File: src/rtl/branch_resolve_unit_pkg.sv
`default_nettype none
// +--------------------------------------------------------------------------+
// | Module : branch_resolve_unit_pkg                                         |
// | Brief  : Shared types and constants for the execute-side branch resolver |
// |          and its per-entry hysteresis table.                             |
// | Rev    : 1.0  initial release                                            |
// +--------------------------------------------------------------------------+
package branch_resolve_unit_pkg;

  // Default geometry. The BTB index is taken from PC[IDX_LSB +: IDX_W].
  localparam int DATA_W  = 32;
  localparam int IDX_W   = 3;
  localparam int IDX_LSB = 2;
  localparam int DEPTH   = 1 << IDX_W;
  localparam int PERF_W  = 16;

  // 2-bit hysteresis counter values.
  typedef logic [1:0] ctr_t;
  localparam ctr_t CTR_SNT = 2'd0;
  localparam ctr_t CTR_WNT = 2'd1;
  localparam ctr_t CTR_WT  = 2'd2;
  localparam ctr_t CTR_ST  = 2'd3;

  // Outcome of one EX evaluation.
  typedef enum logic [2:0] {
    OC_NONE          = 3'd0,  // nothing to resolve (bubble, gated, or plain non-branch)
    OC_HIT_OK        = 3'd1,  // predicted taken, right target
    OC_MISS_TAKEN    = 3'd2,  // not predicted, actually taken
    OC_BAD_TARGET    = 3'd3,  // predicted taken, wrong target
    OC_BAD_NOT_TAKEN = 3'd4,  // predicted taken, actually not taken
    OC_NT_OK         = 3'd5,  // not predicted, not taken
    OC_ALIAS         = 3'd6   // BTB hit on a non-branch instruction
  } outcome_e;

  function automatic outcome_e classify_outcome(
    input logic eval_en,
    input logic br,
    input logic taken,
    input logic hit,
    input logic tgt_match
  );
    outcome_e oc;
    oc = OC_NONE;
    if (eval_en) begin
      if (!br) begin
        oc = hit ? OC_ALIAS : OC_NONE;
      end else if (taken) begin
        if (!hit)           oc = OC_MISS_TAKEN;
        else if (tgt_match) oc = OC_HIT_OK;
        else                oc = OC_BAD_TARGET;
      end else begin
        oc = hit ? OC_BAD_NOT_TAKEN : OC_NT_OK;
      end
    end
    return oc;
  endfunction

  function automatic ctr_t ctr_sat_inc(input ctr_t c);
    return (c == CTR_ST) ? CTR_ST : c + 2'd1;
  endfunction

  function automatic ctr_t ctr_sat_dec(input ctr_t c);
    return (c == CTR_SNT) ? CTR_SNT : c - 2'd1;
  endfunction

endpackage : branch_resolve_unit_pkg
`default_nettype wire

File: src/rtl/branch_resolve_unit_br_hyst_table.sv
`default_nettype none
// +--------------------------------------------------------------------------+
// | Module : br_hyst_table                                                   |
// | Brief  : ENTRY_DEPTH x 2-bit hysteresis counters, one asynchronous read  |
// |          port and one synchronous write port, synchronous reset to SNT.  |
// | Ports  : clk, rst         clock / sync active-high reset                 |
// |          rd_idx, rd_ctr   combinational read                             |
// |          wr_en, wr_idx,   write strobe, index, data (applied on posedge) |
// |          wr_ctr                                                          |
// | Rev    : 1.0  initial release                                            |
// +--------------------------------------------------------------------------+
module br_hyst_table
  import branch_resolve_unit_pkg::*;
#(
  parameter int ENTRY_W     = IDX_W,
  parameter int ENTRY_DEPTH = DEPTH
) (
  input  logic               clk,
  input  logic               rst,
  input  logic [ENTRY_W-1:0] rd_idx,
  output logic [1:0]         rd_ctr,
  input  logic               wr_en,
  input  logic [ENTRY_W-1:0] wr_idx,
  input  logic [1:0]         wr_ctr
);

  ctr_t ctr_q [ENTRY_DEPTH];
  ctr_t ctr_d [ENTRY_DEPTH];

  always_comb begin
    ctr_d = ctr_q;
    if (wr_en) begin
      ctr_d[wr_idx] = wr_ctr;
    end
  end

  always_ff @(posedge clk) begin
    if (rst) begin
      for (int e = 0; e < ENTRY_DEPTH; e++) begin
        ctr_q[e] <= CTR_SNT;
      end
    end else begin
      ctr_q <= ctr_d;
    end
  end

  assign rd_ctr = ctr_q[rd_idx];

endmodule : br_hyst_table
`default_nettype wire

File: src/rtl/branch_resolve_unit.sv
`default_nettype none
// +--------------------------------------------------------------------------+
// | Module : branch_resolve_unit                                             |
// | Brief  : Carries each fetch's BTB prediction through IF/ID and ID/EX,    |
// |          compares it with the real outcome in EX and, on a mispredict,   |
// |          issues a one-cycle flush/redirect plus a BTB write/invalidate.  |
// |          Also keeps per-entry hysteresis and saturating perf counters.   |
// | Ports  : clk, rst                 clock / sync active-high reset         |
// |          PC, Hit, Target_Add      fetch-side BTB lookup result           |
// |          Stall_Detected           hold IF/ID, bubble into ID/EX          |
// |          PC_Ex, Br_Detected,      real outcome of the instruction in EX  |
// |          Taken_Ex, PC_ALU                                                |
// |          Flush, Redirect_En,      pipeline kill and fetch redirect       |
// |          Redirect_PC                                                     |
// |          Upd_En, Upd_Inval,       BTB write / invalidate request         |
// |          Upd_PC, Upd_Target                                              |
// |          Br_Cnt, Mispred_Cnt      saturating performance counters        |
// | Rev    : 1.0  initial release                                            |
// +--------------------------------------------------------------------------+
module branch_resolve_unit
  import branch_resolve_unit_pkg::*;
#(
  parameter int WIDTH_DATA_LENGTH  = DATA_W,
  parameter int WIDTH_ENTRY_LENGTH = IDX_W,
  parameter int ENTRY_DEPTH_LENGTH = DEPTH,
  parameter int PERF_CNT_WIDTH     = PERF_W
) (
  input  logic                          clk,
  input  logic                          rst,
  input  logic [WIDTH_DATA_LENGTH-1:0]  PC,
  input  logic                          Hit,
  input  logic [WIDTH_DATA_LENGTH-1:0]  Target_Add,
  input  logic                          Stall_Detected,
  input  logic [WIDTH_DATA_LENGTH-1:0]  PC_Ex,
  input  logic                          Br_Detected,
  input  logic                          Taken_Ex,
  input  logic [WIDTH_DATA_LENGTH-1:0]  PC_ALU,
  output logic                          Flush,
  output logic                          Redirect_En,
  output logic [WIDTH_DATA_LENGTH-1:0]  Redirect_PC,
  output logic                          Upd_En,
  output logic                          Upd_Inval,
  output logic [WIDTH_DATA_LENGTH-1:0]  Upd_PC,
  output logic [WIDTH_DATA_LENGTH-1:0]  Upd_Target,
  output logic [PERF_CNT_WIDTH-1:0]     Br_Cnt,
  output logic [PERF_CNT_WIDTH-1:0]     Mispred_Cnt
);

  localparam int DW = WIDTH_DATA_LENGTH;
  localparam int PW = PERF_CNT_WIDTH;

  // Prediction metadata pipe
  logic          ifid_valid_q, ifid_valid_d;
  logic          ifid_hit_q,   ifid_hit_d;
  logic [DW-1:0] ifid_target_q, ifid_target_d;
  logic          idex_valid_q, idex_valid_d;
  logic          idex_hit_q,   idex_hit_d;
  logic [DW-1:0] idex_target_q, idex_target_d;

  // Registered outputs
  logic          flush_q,       flush_d;
  logic [DW-1:0] redirect_pc_q, redirect_pc_d;
  logic          upd_en_q,      upd_en_d;
  logic          upd_inval_q,   upd_inval_d;
  logic [DW-1:0] upd_pc_q,      upd_pc_d;
  logic [DW-1:0] upd_target_q,  upd_target_d;
  logic [PW-1:0] br_cnt_q,      br_cnt_d;
  logic [PW-1:0] mispred_cnt_q, mispred_cnt_d;

  // EX evaluation
  logic                          eval_en;
  outcome_e                      outcome;
  logic [DW-1:0]                 pc_ex_plus4;
  logic [WIDTH_ENTRY_LENGTH-1:0] idx_ex;
  ctr_t                          ctr_rd;
  logic                          ctr_we;
  ctr_t                          ctr_wdata;

  // The fetch PC itself is not needed: the EX-stage PC is supplied directly.
  logic unused_fetch_pc;
  assign unused_fetch_pc = ^PC;

  function automatic logic [PW-1:0] perf_inc(input logic [PW-1:0] c);
    return (&c) ? c : c + PW'(1);
  endfunction

  assign idx_ex = PC_Ex[WIDTH_ENTRY_LENGTH+IDX_LSB-1:IDX_LSB];

  br_hyst_table #(
    .ENTRY_W     (WIDTH_ENTRY_LENGTH),
    .ENTRY_DEPTH (ENTRY_DEPTH_LENGTH)
  ) u_hyst (
    .clk    (clk),
    .rst    (rst),
    .rd_idx (idx_ex),
    .rd_ctr (ctr_rd),
    .wr_en  (ctr_we),
    .wr_idx (idx_ex),
    .wr_ctr (ctr_wdata)
  );

  // Pipe advance: an outstanding Flush kills both stages; a stall holds IF/ID
  // and drops a bubble into ID/EX.
  always_comb begin
    ifid_valid_d  = ifid_valid_q;
    ifid_hit_d    = ifid_hit_q;
    ifid_target_d = ifid_target_q;
    idex_valid_d  = idex_valid_q;
    idex_hit_d    = idex_hit_q;
    idex_target_d = idex_target_q;
    if (flush_q) begin
      ifid_valid_d = 1'b0;
      idex_valid_d = 1'b0;
    end else if (Stall_Detected) begin
      idex_valid_d = 1'b0;
    end else begin
      ifid_valid_d  = 1'b1;
      ifid_hit_d    = Hit;
      ifid_target_d = Target_Add;
      idex_valid_d  = ifid_valid_q;
      idex_hit_d    = ifid_hit_q;
      idex_target_d = ifid_target_q;
    end
  end

  // Resolution. While Flush is high the ID/EX contents are wrong-path, so
  // evaluation is gated; this also rules out back-to-back mispredicts.
  always_comb begin
    eval_en     = idex_valid_q & ~flush_q;
    outcome     = classify_outcome(eval_en, Br_Detected, Taken_Ex, idex_hit_q,
                                   (idex_target_q == PC_ALU));
    pc_ex_plus4 = PC_Ex + DW'(4);

    flush_d       = 1'b0;
    redirect_pc_d = '0;
    upd_en_d      = 1'b0;
    upd_inval_d   = 1'b0;
    upd_pc_d      = '0;
    upd_target_d  = '0;
    ctr_we        = 1'b0;
    ctr_wdata     = ctr_rd;
    br_cnt_d      = br_cnt_q;
    mispred_cnt_d = mispred_cnt_q;

    case (outcome)
      OC_HIT_OK: begin
        ctr_we    = 1'b1;
        ctr_wdata = ctr_sat_inc(ctr_rd);
      end
      OC_MISS_TAKEN, OC_BAD_TARGET: begin
        flush_d       = 1'b1;
        redirect_pc_d = PC_ALU;
        upd_en_d      = 1'b1;
        upd_pc_d      = PC_Ex;
        upd_target_d  = PC_ALU;
        ctr_we        = 1'b1;
        ctr_wdata     = CTR_WT;
      end
      OC_BAD_NOT_TAKEN: begin
        flush_d       = 1'b1;
        redirect_pc_d = pc_ex_plus4;
        ctr_we        = 1'b1;
        ctr_wdata     = ctr_sat_dec(ctr_rd);
        // Only drop the BTB entry once the counter leans not-taken.
        if (ctr_wdata <= CTR_WNT) begin
          upd_en_d    = 1'b1;
          upd_inval_d = 1'b1;
          upd_pc_d    = PC_Ex;
        end
      end
      OC_ALIAS: begin
        flush_d       = 1'b1;
        redirect_pc_d = pc_ex_plus4;
        upd_en_d      = 1'b1;
        upd_inval_d   = 1'b1;
        upd_pc_d      = PC_Ex;
        ctr_we        = 1'b1;
        ctr_wdata     = CTR_SNT;
      end
      default: ;
    endcase

    if (eval_en && Br_Detected) begin
      br_cnt_d = perf_inc(br_cnt_q);
    end
    if (flush_d) begin
      mispred_cnt_d = perf_inc(mispred_cnt_q);
    end
  end

  always_ff @(posedge clk) begin
    if (rst) begin
      ifid_valid_q  <= 1'b0;
      ifid_hit_q    <= 1'b0;
      ifid_target_q <= '0;
      idex_valid_q  <= 1'b0;
      idex_hit_q    <= 1'b0;
      idex_target_q <= '0;
      flush_q       <= 1'b0;
      redirect_pc_q <= '0;
      upd_en_q      <= 1'b0;
      upd_inval_q   <= 1'b0;
      upd_pc_q      <= '0;
      upd_target_q  <= '0;
      br_cnt_q      <= '0;
      mispred_cnt_q <= '0;
    end else begin
      ifid_valid_q  <= ifid_valid_d;
      ifid_hit_q    <= ifid_hit_d;
      ifid_target_q <= ifid_target_d;
      idex_valid_q  <= idex_valid_d;
      idex_hit_q    <= idex_hit_d;
      idex_target_q <= idex_target_d;
      flush_q       <= flush_d;
      redirect_pc_q <= redirect_pc_d;
      upd_en_q      <= upd_en_d;
      upd_inval_q   <= upd_inval_d;
      upd_pc_q      <= upd_pc_d;
      upd_target_q  <= upd_target_d;
      br_cnt_q      <= br_cnt_d;
      mispred_cnt_q <= mispred_cnt_d;
    end
  end

  assign Flush       = flush_q;
  assign Redirect_En = flush_q;
  assign Redirect_PC = redirect_pc_q;
  assign Upd_En      = upd_en_q;
  assign Upd_Inval   = upd_inval_q;
  assign Upd_PC      = upd_pc_q;
  assign Upd_Target  = upd_target_q;
  assign Br_Cnt      = br_cnt_q;
  assign Mispred_Cnt = mispred_cnt_q;

endmodule : branch_resolve_unit
`default_nettype wire

File: config.mk
export PLATFORM = asap7
export DESIGN_NAME = branch_resolve_unit
export DESIGN_NICKNAME = d
export VERILOG_FILES = /design/src/rtl/branch_resolve_unit_pkg.sv /design/src/rtl/branch_resolve_unit_br_hyst_table.sv /design/src/rtl/branch_resolve_unit.sv
export SDC_FILE = /design/constraint.sdc
export NUM_CORES = 1
export LEC_CHECK = 0
export BUFFER_PORTS_ARGS = -buffer_cell BUFx2_ASAP7_75t_R
export CORE_ASPECT_RATIO = 0.75
export CORE_MARGIN = 1
export CORE_UTILIZATION = 59
export CORNER = BC
export CTS_CLUSTER_DIAMETER = 5
export DETAILED_ROUTE_END_ITERATION = 8
export PLACE_DENSITY = 0.88
export SETUP_SLACK_MARGIN = 40.0
export SLEW_MARGIN = 25
export SYNTH_ARGS = -nofsm -noshare
export SYNTH_HDL_FRONTEND = slang
export SYNTH_HIERARCHICAL = 1
export SYNTH_MINIMUM_KEEP_SIZE = 0
export SYNTH_SLANG_ARGS = --single-unit
File: constraint.sdc
# times in ps, capacitances in fF
create_clock -name clk -period 500 [get_ports clk]
set_input_delay 125 -clock clk [delete_from_list [all_inputs] [get_ports clk]]
set_output_delay 125 -clock clk [all_outputs]
set_load 0.5 [all_outputs]
==> results of run 1 <==
sequential cells by signal, summed over array words and instances, names as in the netlist, 16 cells and up:
register and count:
Mispred_Cnt 16, u_hyst/ctr_q 16, ifid_target_q 32, Br_Cnt 16, Redirect_PC 32, Upd_PC 32, Upd_Target 32, idex_target_q 32
final cells by class:
| type | count | area [um2] |
|---|---|---|
| Multi-Input combinational cell | 578 | 60.3 |
| Tap cell | 96 | 2.80 |
| Clock buffer | 42 | 6.50 |
| Fill cell | 1062 | 67.6 |
| Clock inverter | 6 | 0.554 |
| Sequential cell | 215 | 62.7 |
| Inverter | 192 | 8.41 |
| Timing Repair Buffer | 241 | 17.8 |
power by group through the flow:
stage / logic, mW / clock network, mW / registers, mW
after global placement: 0.132 / 0 / 0.698
after global routing: 0.140 / 0.603 / 0.678
final: 0.135 / 0.578 / 0.678
after CTS: 0.134 / 0.581 / 0.678
after detailed placement: 0.133 / 0 / 0.698
after floorplan: 0.0969 / 0 / 0.696
stage by stage:
step           total power [mW]  worst slack, ps
6_report                   1.39              168
3_3_place_gp              0.830             99.7
3_5_place_dp              0.832             99.6
4_1_cts                    1.39              176
2_1_floorplan             0.793              130
5_1_grt                    1.42              166
worst paths after layout:
check,from,end,slack (ps),cells after the start
worst max-delay path,PC_ALU[9],Upd_PC[7],168,8
worst min-delay path,Mispred_Cnt[15],Mispred_Cnt[15],40,1
worst max register to register,idex_target_q[21],Upd_PC[7],191,7
worst min register to register,Mispred_Cnt[15],Mispred_Cnt[15],40,1
routing by layer:
layer | up-vias | GRT usage (%)
M7 | - | 0
M6 | 0 | 0
M5 | 2 | 3.86
M4 | 159 | 2.99
M3 | 803 | 20.4
M2 | 5097 | 30.2
M1 | 3878 | -
worst register-to-register path, stage delays in order (launching register included):
cell	delay [ps]
DFFHQNx1	45
XNOR2x2	29
OR4x1	26
OR5x1	27
OR5x1	47
OA211x2	43
OA21x2	44
AND2x2	42
kinds of logic after synthesis:
logic type      Yosys count  share of synthesized area, %
buf+inv                 251                          9.63
xor+xnor                 55                          6.49
simple gates            322                          21.6
flops                   215                          46.1
compound gates          201                          16.2
layout by cell type, fill, tap and decap left out, types with 2 or more instances in the layout:
master	netlist	routed
OR3x1	21	21
NOR2x1	15	15
BUFx2	51	240
NOR3x1	2	2
NAND2x1	86	85
XNOR2x2	37	37
OA211x2	94	94
AOI21x1	7	7
BUFx6f	2	2
BUFx4	0	3
OR5x1	7	7
AO21x1	53	53
BUFx8	0	24
AND4x1	10	10
BUFx12	0	2
AND3x1	59	59
INVx3	0	4
OA21x2	4	4
OAI22x1	2	2
BUFx3	5	6
BUFx4f	0	5
AND3x2	6	6
OAI21x1	6	6
AO221x1	3	3
AO32x1	31	31
AND5x1	5	5
AND2x2	72	72
DFFHQNx1	215	215
OR4x1	24	24
XOR2x2	17	17
OR2x2	14	14
INVx1	192	191
==> impl_results.md, run 1 <==
- Detail Route M3 WL: about 1200 um
- Final instance area: 159 um2
- WL M4: 391 um
- Final Hold Slack: 40.0 ps
- Total Negative Setup Slacks: 0 ps
- Final cell count without fillers: 1370
- Synth top area share: 46.1%
- Worst EP required: 567 ps
- Crit path largest cell delay: 44 ps
- First-pass GRT wire length: 4490 um
- P&R area growth vs syn: 16.9%
- Slew margin rel.: 49.0%
- Gate power share: 9.7%
- Detailed-route via count: 9939
- CP dominant cell by count: OR5x1
- # port buffers: 233
- Clock power frac: about two fifths
- Starting density of the core: about three fifths
- Fin nets: roughly 1400
- CTS tree: done
- Net Sw Power: 0.319 mW
- Worst Path Arrival: 399 ps
- Synth cell types: 31
- WL M2: 1150 um
- Vias in the first global route: between 8000 and 9000
- Routed wire length: 2960 um
- Vias per cell: 7.25
- PD cells: 8750 nW/um2
- Final Hold Viols: 0
- Cells along the critical path: BUFx2, XNOR2x2, OR4x1, OR5x1, OR5x1, OA211x2, OA21x2, AND2x2
- Largest net degree at the start of global routing: 149
- Share of post-route cells with drive strength above 1: 42.1%
- Cells after Synth: 1044
- Critical path class: input pin to flop
- Final design utilization: between 70% and 80%
- Max-capacitance violation count: 0
- Period utilization: 66.5%
- Worst-Skew Late Latency: between 70 and 80 ps
- CP bufs+invs: 1
- Post-DRT Antenna Nets: 0
- Root buf cell: BUFx4
- Yosys reg bits: approximately 220
- Max Freq: 3.01 GHz
- Sequential Power Share: 48.7%
- Crit path capture type: flop
- Tightest Pin Transition: 163 ps
- Ports: 266
- Die ar.: 296 um2
- Status: completed
- Worst-path clk slew: 12 ps
- Mapped Area: 136 um2
- Min cycle time layout: 332 ps
- Max stage delay cell, worst path: OR5x1
- Detailed-router iteration count before antenna repair: 4
- Leading post-synthesis cells by cell area: DFFHQNx1 (46%), OA211x2 (8.1%), INVx1 (6.2%)
- Cell Count Post-Placement: 1322
- Post-CTS Repair Setup Buffers: 0
- GRT Residual Overflow: 0
- Cell taking the most area after synthesis: DFFHQNx1
- Crit start category: input pin
- Internal power: 1.07 mW
- Most numerous cell in the Yosys netlist: DFFHQNx1
- Core Footprint: around 230 um2
- Placer Congestion: about 0.56
- Row count: 48
- Max Slew Vio Count: 0
- GRT Util Overall: 11.7%
- TritonCTS buffer count: 26
- Depth of the CTS H-tree: 1
- Sw Ratio: 22.9%
- Average wire per standard cell: 2.16 um
- Worst vdd ir: 3030 uV
- Syn Nets: between 1000 and 1500
- # setup viols final: 0
- RSZ-0062 raised after global routing: no
- N_diodes: 0
- Predominant post-synthesis flop cell: DFFHQNx1
- HP Class: flop to flop
- Leak: roughly 100 nW
- Synth warn: 33
- Initial DRC Count: ~380
- Commonest cells post-synth: DFFHQNx1 (215), INVx1 (192), OA211x2 (94), NAND2x1 (86), AND2x2 (72)
- Family with the most delay on the worst path: simple AND/OR/NAND/NOR gates
- Die H: 15.2 um
- Clock skew: 6.08 ps
- DRC Markers: 0
- Worst-path maximum fanout: 33
- FFs w/ async S/R, synth: 0%
- Floorplan die width: 19.5 um
- Register area share after synthesis: about 46%
- Clock buffer depth: 3
- Area after DPL: 152 um2
- DPL Wire Length: 2190 um
- Post-cts sizing count: 0
- Cts hold-fix bufs: 0
- Syn Area/Cell: 0.130 um2
- Clk sinks: 215
Power figures use the tool's default switching activity.
==> run 2, diff against run 1 <==
--- a/config.mk
+++ b/config.mk
@@ -8,11 +8,11 @@
 export BUFFER_PORTS_ARGS = -buffer_cell BUFx2_ASAP7_75t_R
 export CORE_ASPECT_RATIO = 0.75
 export CORE_MARGIN = 1
-export CORE_UTILIZATION = 59
+export CORE_UTILIZATION = 54
 export CORNER = BC
 export CTS_CLUSTER_DIAMETER = 5
 export DETAILED_ROUTE_END_ITERATION = 8
-export PLACE_DENSITY = 0.88
+export PLACE_DENSITY = 0.81
 export SETUP_SLACK_MARGIN = 40.0
 export SLEW_MARGIN = 25
 export SYNTH_ARGS = -nofsm -noshare
==> constraint.sdc (replaced) <==
# times in ps, capacitances in fF
create_clock -name clk -period 340 [get_ports clk]
set_input_delay 85 -clock clk [delete_from_list [all_inputs] [get_ports clk]]
set_output_delay 85 -clock clk [all_outputs]
set_load 0.5 [all_outputs]
==> run 2 against run 1 <==
Against the previous run: core utilization is 5.5 points lower; global-route usage down 0.85 points; wire length up 0.81%; total power up 40%; flip-flop and latch count unchanged; register-to-register slack worse by 140 ps; critical endpoint is now Redirect_PC[9].
==> impl_results.md, run 2 (synthesis gave the netlist of run 1 again) <==
- WL M2: 1150 um (about the same)
- First-pass GRT wire length: 4490 um (about the same)
- TritonCTS buffer count: 25 (was 26)
- Placer Congestion: 0.600 (was 0.555)
- Ports: 266 (unchanged)
- Post-CTS Repair Setup Buffers: 0 (unchanged)
- Core Footprint: 246 um2 (was 227 um2)
- Leak: 104 nW (was 103 nW)
- P&R area growth vs syn: 17.0% (was 16.9%)
- Min setup slack post-route: 50.7 ps (was 168 ps)
- Average wire per standard cell: 2.17 um (was 2.16 um)
- FF/Latch Area: 62.7 um2 (unchanged)
- Largest net degree at the start of global routing: 85 (was 149)
- Fin nets: 1398 (was 1388)
- Most frequent cells in the layout: BUFx2 (237), DFFHQNx1 (215), INVx1 (191) (was BUFx2 (240), DFFHQNx1 (215), INVx1 (191))
- PD cells: 12300 nW/um2 (was 8750 nW/um2)
- Detail Route M3 WL: 1200 um (was 1250 um)
- Fillers: 1277 (was 1062)
- Cts hold-fix bufs: 0 (unchanged)
- Starting density of the core: 55.2% (was 60.0%)
- FF-to-FF Start: idex_target_q[16] (was idex_target_q[21])
- DR top layer: M7
- Total Negative Setup Slacks: 0 ps (unchanged)
- Max Slew Vio Count: 0 (unchanged)
- Min cycle time layout: 289 ps
- Depth of the CTS H-tree: 1 (unchanged)
- Post-DRT Antenna Nets: 0 (unchanged)
- Detailed-route via count: 9851 (was 9939)
- Detailed-router iteration count before antenna repair: 4 (unchanged)
- Slew margin rel.: 48.4% (was 49.0%)
- Share of post-route cells with drive strength above 1: 42.2% (was 42.1%)
- DRC Markers: 0 (unchanged)
- Worst vdd ir: 3440 uV (was 3030 uV)
- Post-cts sizing count: 0 (unchanged)
- Worst r2r path cells: 8 (was 7)
- Row count: 50 (was 48)
- Hold Crit Start: PC_Ex[0] (was Mispred_Cnt[15])
- Multi-input logic area: 60.4 um2 (was 60.3 um2)
- Worst-path maximum fanout: 46 (was 33)
- # setup viols final: 0 (unchanged)
- Clk sinks: 215 (unchanged)
- Dpl ws: 4.35 ps (was 99.6 ps)
- Die ar.: 320 um2 (was 296 um2)
- Worst flop-to-flop path endpoint: Redirect_PC[9] (was Upd_PC[7])
- Die H: 15.7 um (was 15.2 um)
- Vias per cell: 7.17 (was 7.25)
- R2r setup slk: 51 ps (was 191 ps)
- Max Freq: 3.46 GHz
- Hold depth: 2 (was 1)
- Routed wire length: 2980 um (was 2960 um)
- Hold Path Sink: Upd_PC[0] (was Mispred_Cnt[15])
- Root buf cell: BUFx4 (unchanged)
- Floorplan die width: 20.3 um (was 19.5 um)
- Final Hold Viols: 0 (unchanged)
- HP Class: input pin to flop (was flop to flop)
- Crit start category: flop (was input pin)
- Crit path capture type: flop (unchanged)
- Period utilization: between 80% and 90%
- Status: completed (unchanged)
- WL M4: 459 um (was 391 um)
- Tightest Pin Transition: 165 ps (was 163 ps)
- Initial DRC Count: 300 (was 379)
- GRT Util Overall: 10.8% (was 11.7%)
- CTS tree: done (unchanged)
- Worst Path Arrival: 357 ps (was 399 ps)
- Clock buffer depth: 3 (unchanged)
- GRT Residual Overflow: 0 (unchanged)
- RSZ-0062 raised after global routing: no (unchanged)
- Critical path class: flop to flop (was input pin to flop)
- # port buffers: 233 (unchanged)
- Vias in the first global route: 8812 (was 8945)
- Commonest non-fill, non-tap cell in the layout: BUFx2 (unchanged)
- Max-capacitance violation count: 0 (unchanged)
- Worst-Skew Late Latency: 73 ps (about the same)
- DPL Wire Length: 2230 um (was 2190 um)
- Worst-path clk slew: 13 ps (was 12 ps)
- Worst EP required: 407 ps (was 567 ps)
- Clock skew: 7.01 ps (was 6.08 ps)
- N_diodes: 0 (unchanged)
-- run 2: metal layers --
| metal | up-vias | global-route usage (%) |
|---|---|---|
| M7 | - | 0 |
| M6 | 3 | 0 |
| M5 | 3 | 3.51 |
| M4 | 175 | 3.90 |
| M3 | 808 | 18.6 |
| M2 | 4974 | 27.4 |
| M1 | 3888 | - |
-- run 2: where the power goes --
| part | internal (mW) | leakage [nW] | switching [mW] |
|---|---|---|---|
| registers | 0.983 | 35.2 | 0.0149 |
| clock network | 0.425 | 4.98 | 0.330 |
| logic | 0.106 | 63.6 | 0.0956 |
| total | 1.51 | 104 | 0.441 |
-- run 2: worst max-delay path by stage --
stage,from,end
2_1_floorplan,PC_ALU[26],u_hyst/ctr_q[1]
3_3_place_gp,PC_ALU[26],Redirect_PC[6]
3_5_place_dp,PC_ALU[26],Redirect_PC[9]
4_1_cts,Flush,Flush
5_1_grt,Flush,Flush
6_report,idex_target_q[16],Redirect_PC[9]
-- run 2: area by class of cell --
cell class | instances | area share [%]
Clock buffer | 34 | 3.51
Clock inverter | 3 | 0.137
Inverter | 192 | 5.28
Multi-Input combinational cell | 578 | 37.9
Sequential cell | 215 | 39.4
Tap cell | 100 | 1.83
Timing Repair Buffer | 252 | 12.0
-- run 2: worst max-delay path, stage by stage, from the launching register on --
cell	delay (ps)
DFFHQNx1	46
XNOR2x2	28
OR4x1	24
OR5x1	27
OR5x1	47
AND3x1	25
BUFx6f	24
AO32x1	34
AND2x2	14
-- run 2: stage by stage --
stage	power (mW)	utilization [%]	hold slack [ps]	cells	cell area (um2)
floorplan	1.17	-	37.3	1044	136
global placement	1.22	62.3	38.2	1337	153
detailed placement	1.23	62.3	39.4	1337	153
CTS	1.96	64.6	24.5	1374	159
global route	2.00	64.6	21.7	1374	159
finish	1.95	64.6	25.2	1374	159
==> run 3, diff against run 2 <==
--- a/config.mk
+++ b/config.mk
@@ -8,11 +8,11 @@
 export BUFFER_PORTS_ARGS = -buffer_cell BUFx2_ASAP7_75t_R
 export CORE_ASPECT_RATIO = 0.75
 export CORE_MARGIN = 1
-export CORE_UTILIZATION = 54
+export CORE_UTILIZATION = 59
 export CORNER = BC
 export CTS_CLUSTER_DIAMETER = 5
 export DETAILED_ROUTE_END_ITERATION = 8
-export PLACE_DENSITY = 0.81
+export PLACE_DENSITY = 0.88
 export SETUP_SLACK_MARGIN = 40.0
 export SLEW_MARGIN = 25
 export SYNTH_ARGS = -nofsm -noshare
==> constraint.sdc (replaced) <==
# times in ps, capacitances in fF
create_clock -name clk -period 366 [get_ports clk]
set_input_delay 91.5 -clock clk [delete_from_list [all_inputs] [get_ports clk]]
set_output_delay 91.5 -clock clk [all_outputs]
set_load 0.5 [all_outputs]
==> run 3 against run 2 <==
Against the previous run: fmax shrank 0.28%; setup slack improved by 25 ps; clock skew decreased by 1.2 ps; design area is 0.73% higher; first-iteration DRC count increased by 20%; critical path depth stayed put; total power grew 0.58%; cell count is the same; via count up 0.57%; wire length decreased by 1.3%.
==> impl_results.md, run 3 (synthesis gave the netlist of run 1 again) <==
- R2r setup slk: 76 ps (was 51 ps)
- Total Power: 1.97 mW (was 1.95 mW)
- Fin nets: 1396 (was 1398)
- CTS tree: done (unchanged)
- Share of post-route cells with drive strength above 1: 42.3% (was 42.2%)
- N_diodes: 0 (unchanged)
- # setup viols final: 0 (unchanged)
- Max-capacitance violation count: 0 (unchanged)
- WL M4: 384 um (was 459 um)
- Worst Path Arrival: 353 ps (was 357 ps)
- Worst-Skew Late Latency: 72 ps (was 73 ps)
- Worst-path clk slew: 12 ps (was 13 ps)
- Initial DRC Count: 359 (was 300)
- RSZ-0062 raised after global routing: no (unchanged)
- Family with the most delay on the worst path: simple AND/OR/NAND/NOR gates (unchanged)
- Most frequent cells in the layout: BUFx2 (239), DFFHQNx1 (215), INVx1 (191) (was BUFx2 (237), DFFHQNx1 (215), INVx1 (191))
- Max Slew Vio Count: 0 (unchanged)
- GRT Util Overall: 11.6% (was 10.8%)
- PD cells: 12300 nW/um2 (about the same)
- Final Hold Viols: 0 (unchanged)
- Max Freq: 3.45 GHz (was 3.46 GHz)
- Vias per cell: 7.21 (was 7.17)
- Leak: 105 nW (was 104 nW)
- DPL Wire Length: 2200 um (was 2230 um)
- Die ar.: 296 um2 (was 320 um2)
- Post-cts sizing count: 0 (unchanged)
- Critical path class: flop to flop (unchanged)
- Tightest Pin Transition: 159 ps (was 165 ps)
- Row count: 48 (was 50)
- Total Negative Setup Slacks: 0 ps (unchanged)
- Crit path capture type: flop (unchanged)
- Post-DRT Antenna Nets: 0 (unchanged)
- Core Footprint: 227 um2 (was 246 um2)
- Depth of the CTS H-tree: 1 (unchanged)
- First-pass GRT wire length: 4500 um (was 4490 um)
- Floorplan die width: 19.5 um (was 20.3 um)
- GRT Residual Overflow: 0 (unchanged)
- Detailed-router iteration count before antenna repair: 4 (unchanged)
- Cts hold-fix bufs: 0 (unchanged)
- Cells along the critical path: XNOR2x2, OR4x1, OR5x1, OR5x1, AND3x1, BUFx3, AO32x1, AND2x2 (was XNOR2x2, OR4x1, OR5x1, OR5x1, AND3x1, BUFx6f, AO32x1, AND2x2)
- TritonCTS buffer count: 26 (was 25)
- Final instance area: 160 um2 (was 159 um2)
- Detailed-route via count: 9907 (was 9851)
- Area after DPL: 153 um2 (about the same)
- HP Class: input pin to flop (unchanged)
- Root buf cell: BUFx4 (unchanged)
- Average wire per standard cell: 2.14 um (was 2.17 um)
- Vias in the first global route: 9019 (was 8812)
- Max stage delay cell, worst path: OR5x1 (unchanged)
- Period utilization: 79.2% (was 85.1%)
- Status: completed (unchanged)
- Clock skew: 5.84 ps (was 7.01 ps)
- Placer Congestion: 0.561 (was 0.600)
- Starting density of the core: 60.0% (was 55.2%)
- Post-CTS Repair Setup Buffers: 0 (unchanged)
- Min cycle time layout: 290 ps (was 289 ps)
- Die H: 15.2 um (was 15.7 um)
- Worst vdd ir: 4140 uV (was 3440 uV)
- Slew margin rel.: 50.3% (was 48.4%)
- Dpl ws: 15.5 ps (was 4.35 ps)
- P&R area growth vs syn: 17.9% (was 17.0%)
- Routed wire length: 2940 um (was 2980 um)
- Crit path largest cell delay: 47 ps (about the same)
- Clk sinks: 215 (unchanged)
- CP dominant cell by count: OR5x1 (unchanged)
- Worst-path maximum fanout: 36 (was 46)
- Crit start category: flop (unchanged)
- Final design utilization: 70.7% (was 64.6%)
- CP bufs+invs: 1 (unchanged)
- Ports: 266 (unchanged)
- Min setup slack post-route: 75.9 ps (was 50.7 ps)
- Fillers: 1051 (was 1277)
- Clock buffer depth: 3 (unchanged)
- Worst EP required: 429 ps (was 407 ps)
- Cell Count Post-Placement: 1330 (was 1337)
- WL M2: 1130 um (was 1150 um)
- Final Hold Slack: 33.6 ps (was 25.2 ps)
- Largest net degree at the start of global routing: 116 (was 85)
- Final cell count without fillers: 1374 (unchanged)
- # port buffers: 233 (unchanged)
- Detail Route M3 WL: 1230 um (was 1200 um)
- DRC Markers: 0 (unchanged)
- Commonest non-fill, non-tap cell in the layout: BUFx2 (unchanged)
[run 3: changes by cell type in the layout (fill, tap and decap cells not counted)]
cell / previous run / this run
BUFx12: 2 / 3
BUFx24: 1 / 3
BUFx2: 237 / 239
BUFx4f: 2 / 3
INVx3: 3 / 0
BUFx6f: 7 / 4
BUFx8: 22 / 24
INVx5: 0 / 1
INVx6: 0 / 1
[run 3: worst register-to-register path: stages, from the launching register on]
cell and delay, ps:
DFFHQNx1 45, XNOR2x2 28, OR4x1 26, OR5x1 26, OR5x1 47, AND3x1 23
BUFx3 31, AO32x1 42, AND2x2 14
[run 3: final timing paths]
check / start / to / depth (start not counted)
worst max-delay path: idex_target_q[21] / Redirect_PC[12] / 8
worst max register to register: idex_target_q[21] / Redirect_PC[12] / 8
worst min-delay path: PC_ALU[30] / Upd_Target[30] / 2
worst min register to register: Mispred_Cnt[15] / Mispred_Cnt[15] / 1
[run 3: final cells by class]
| cell class | instances | area [um2] | area share, % |
|---|---|---|---|
| Sequential cell | 215 | 62.7 | 39.1 |
| Multi-Input combinational cell | 578 | 60.4 | 37.6 |
| Timing Repair Buffer | 249 | 18.6 | 11.6 |
| Inverter | 192 | 8.41 | 5.24 |
| Clock buffer | 42 | 7.30 | 4.55 |
| Tap cell | 96 | 2.80 | 1.75 |
| Clock inverter | 2 | 0.219 | 0.136 |
[run 3: routing by layer]
metal / GRT usage, % / vias to the layer above / share of wire, %
M5: 4.45 / 0 / 6.6
M6: 0 / 0 / 0
M2: 29.4 / 5081 / 38
M1: - / 3890 / -
M7: 0 / - / 0
M3: 20.6 / 784 / 42
M4: 2.82 / 152 / 13
[run 3: power by group]
part,switching (mW),total (mW),leakage (nW),internal (mW)
combinational,0.0878,0.187,63.1,0.0987
sequential,0.0142,0.927,35.2,0.913
clock,0.329,0.853,6.64,0.524
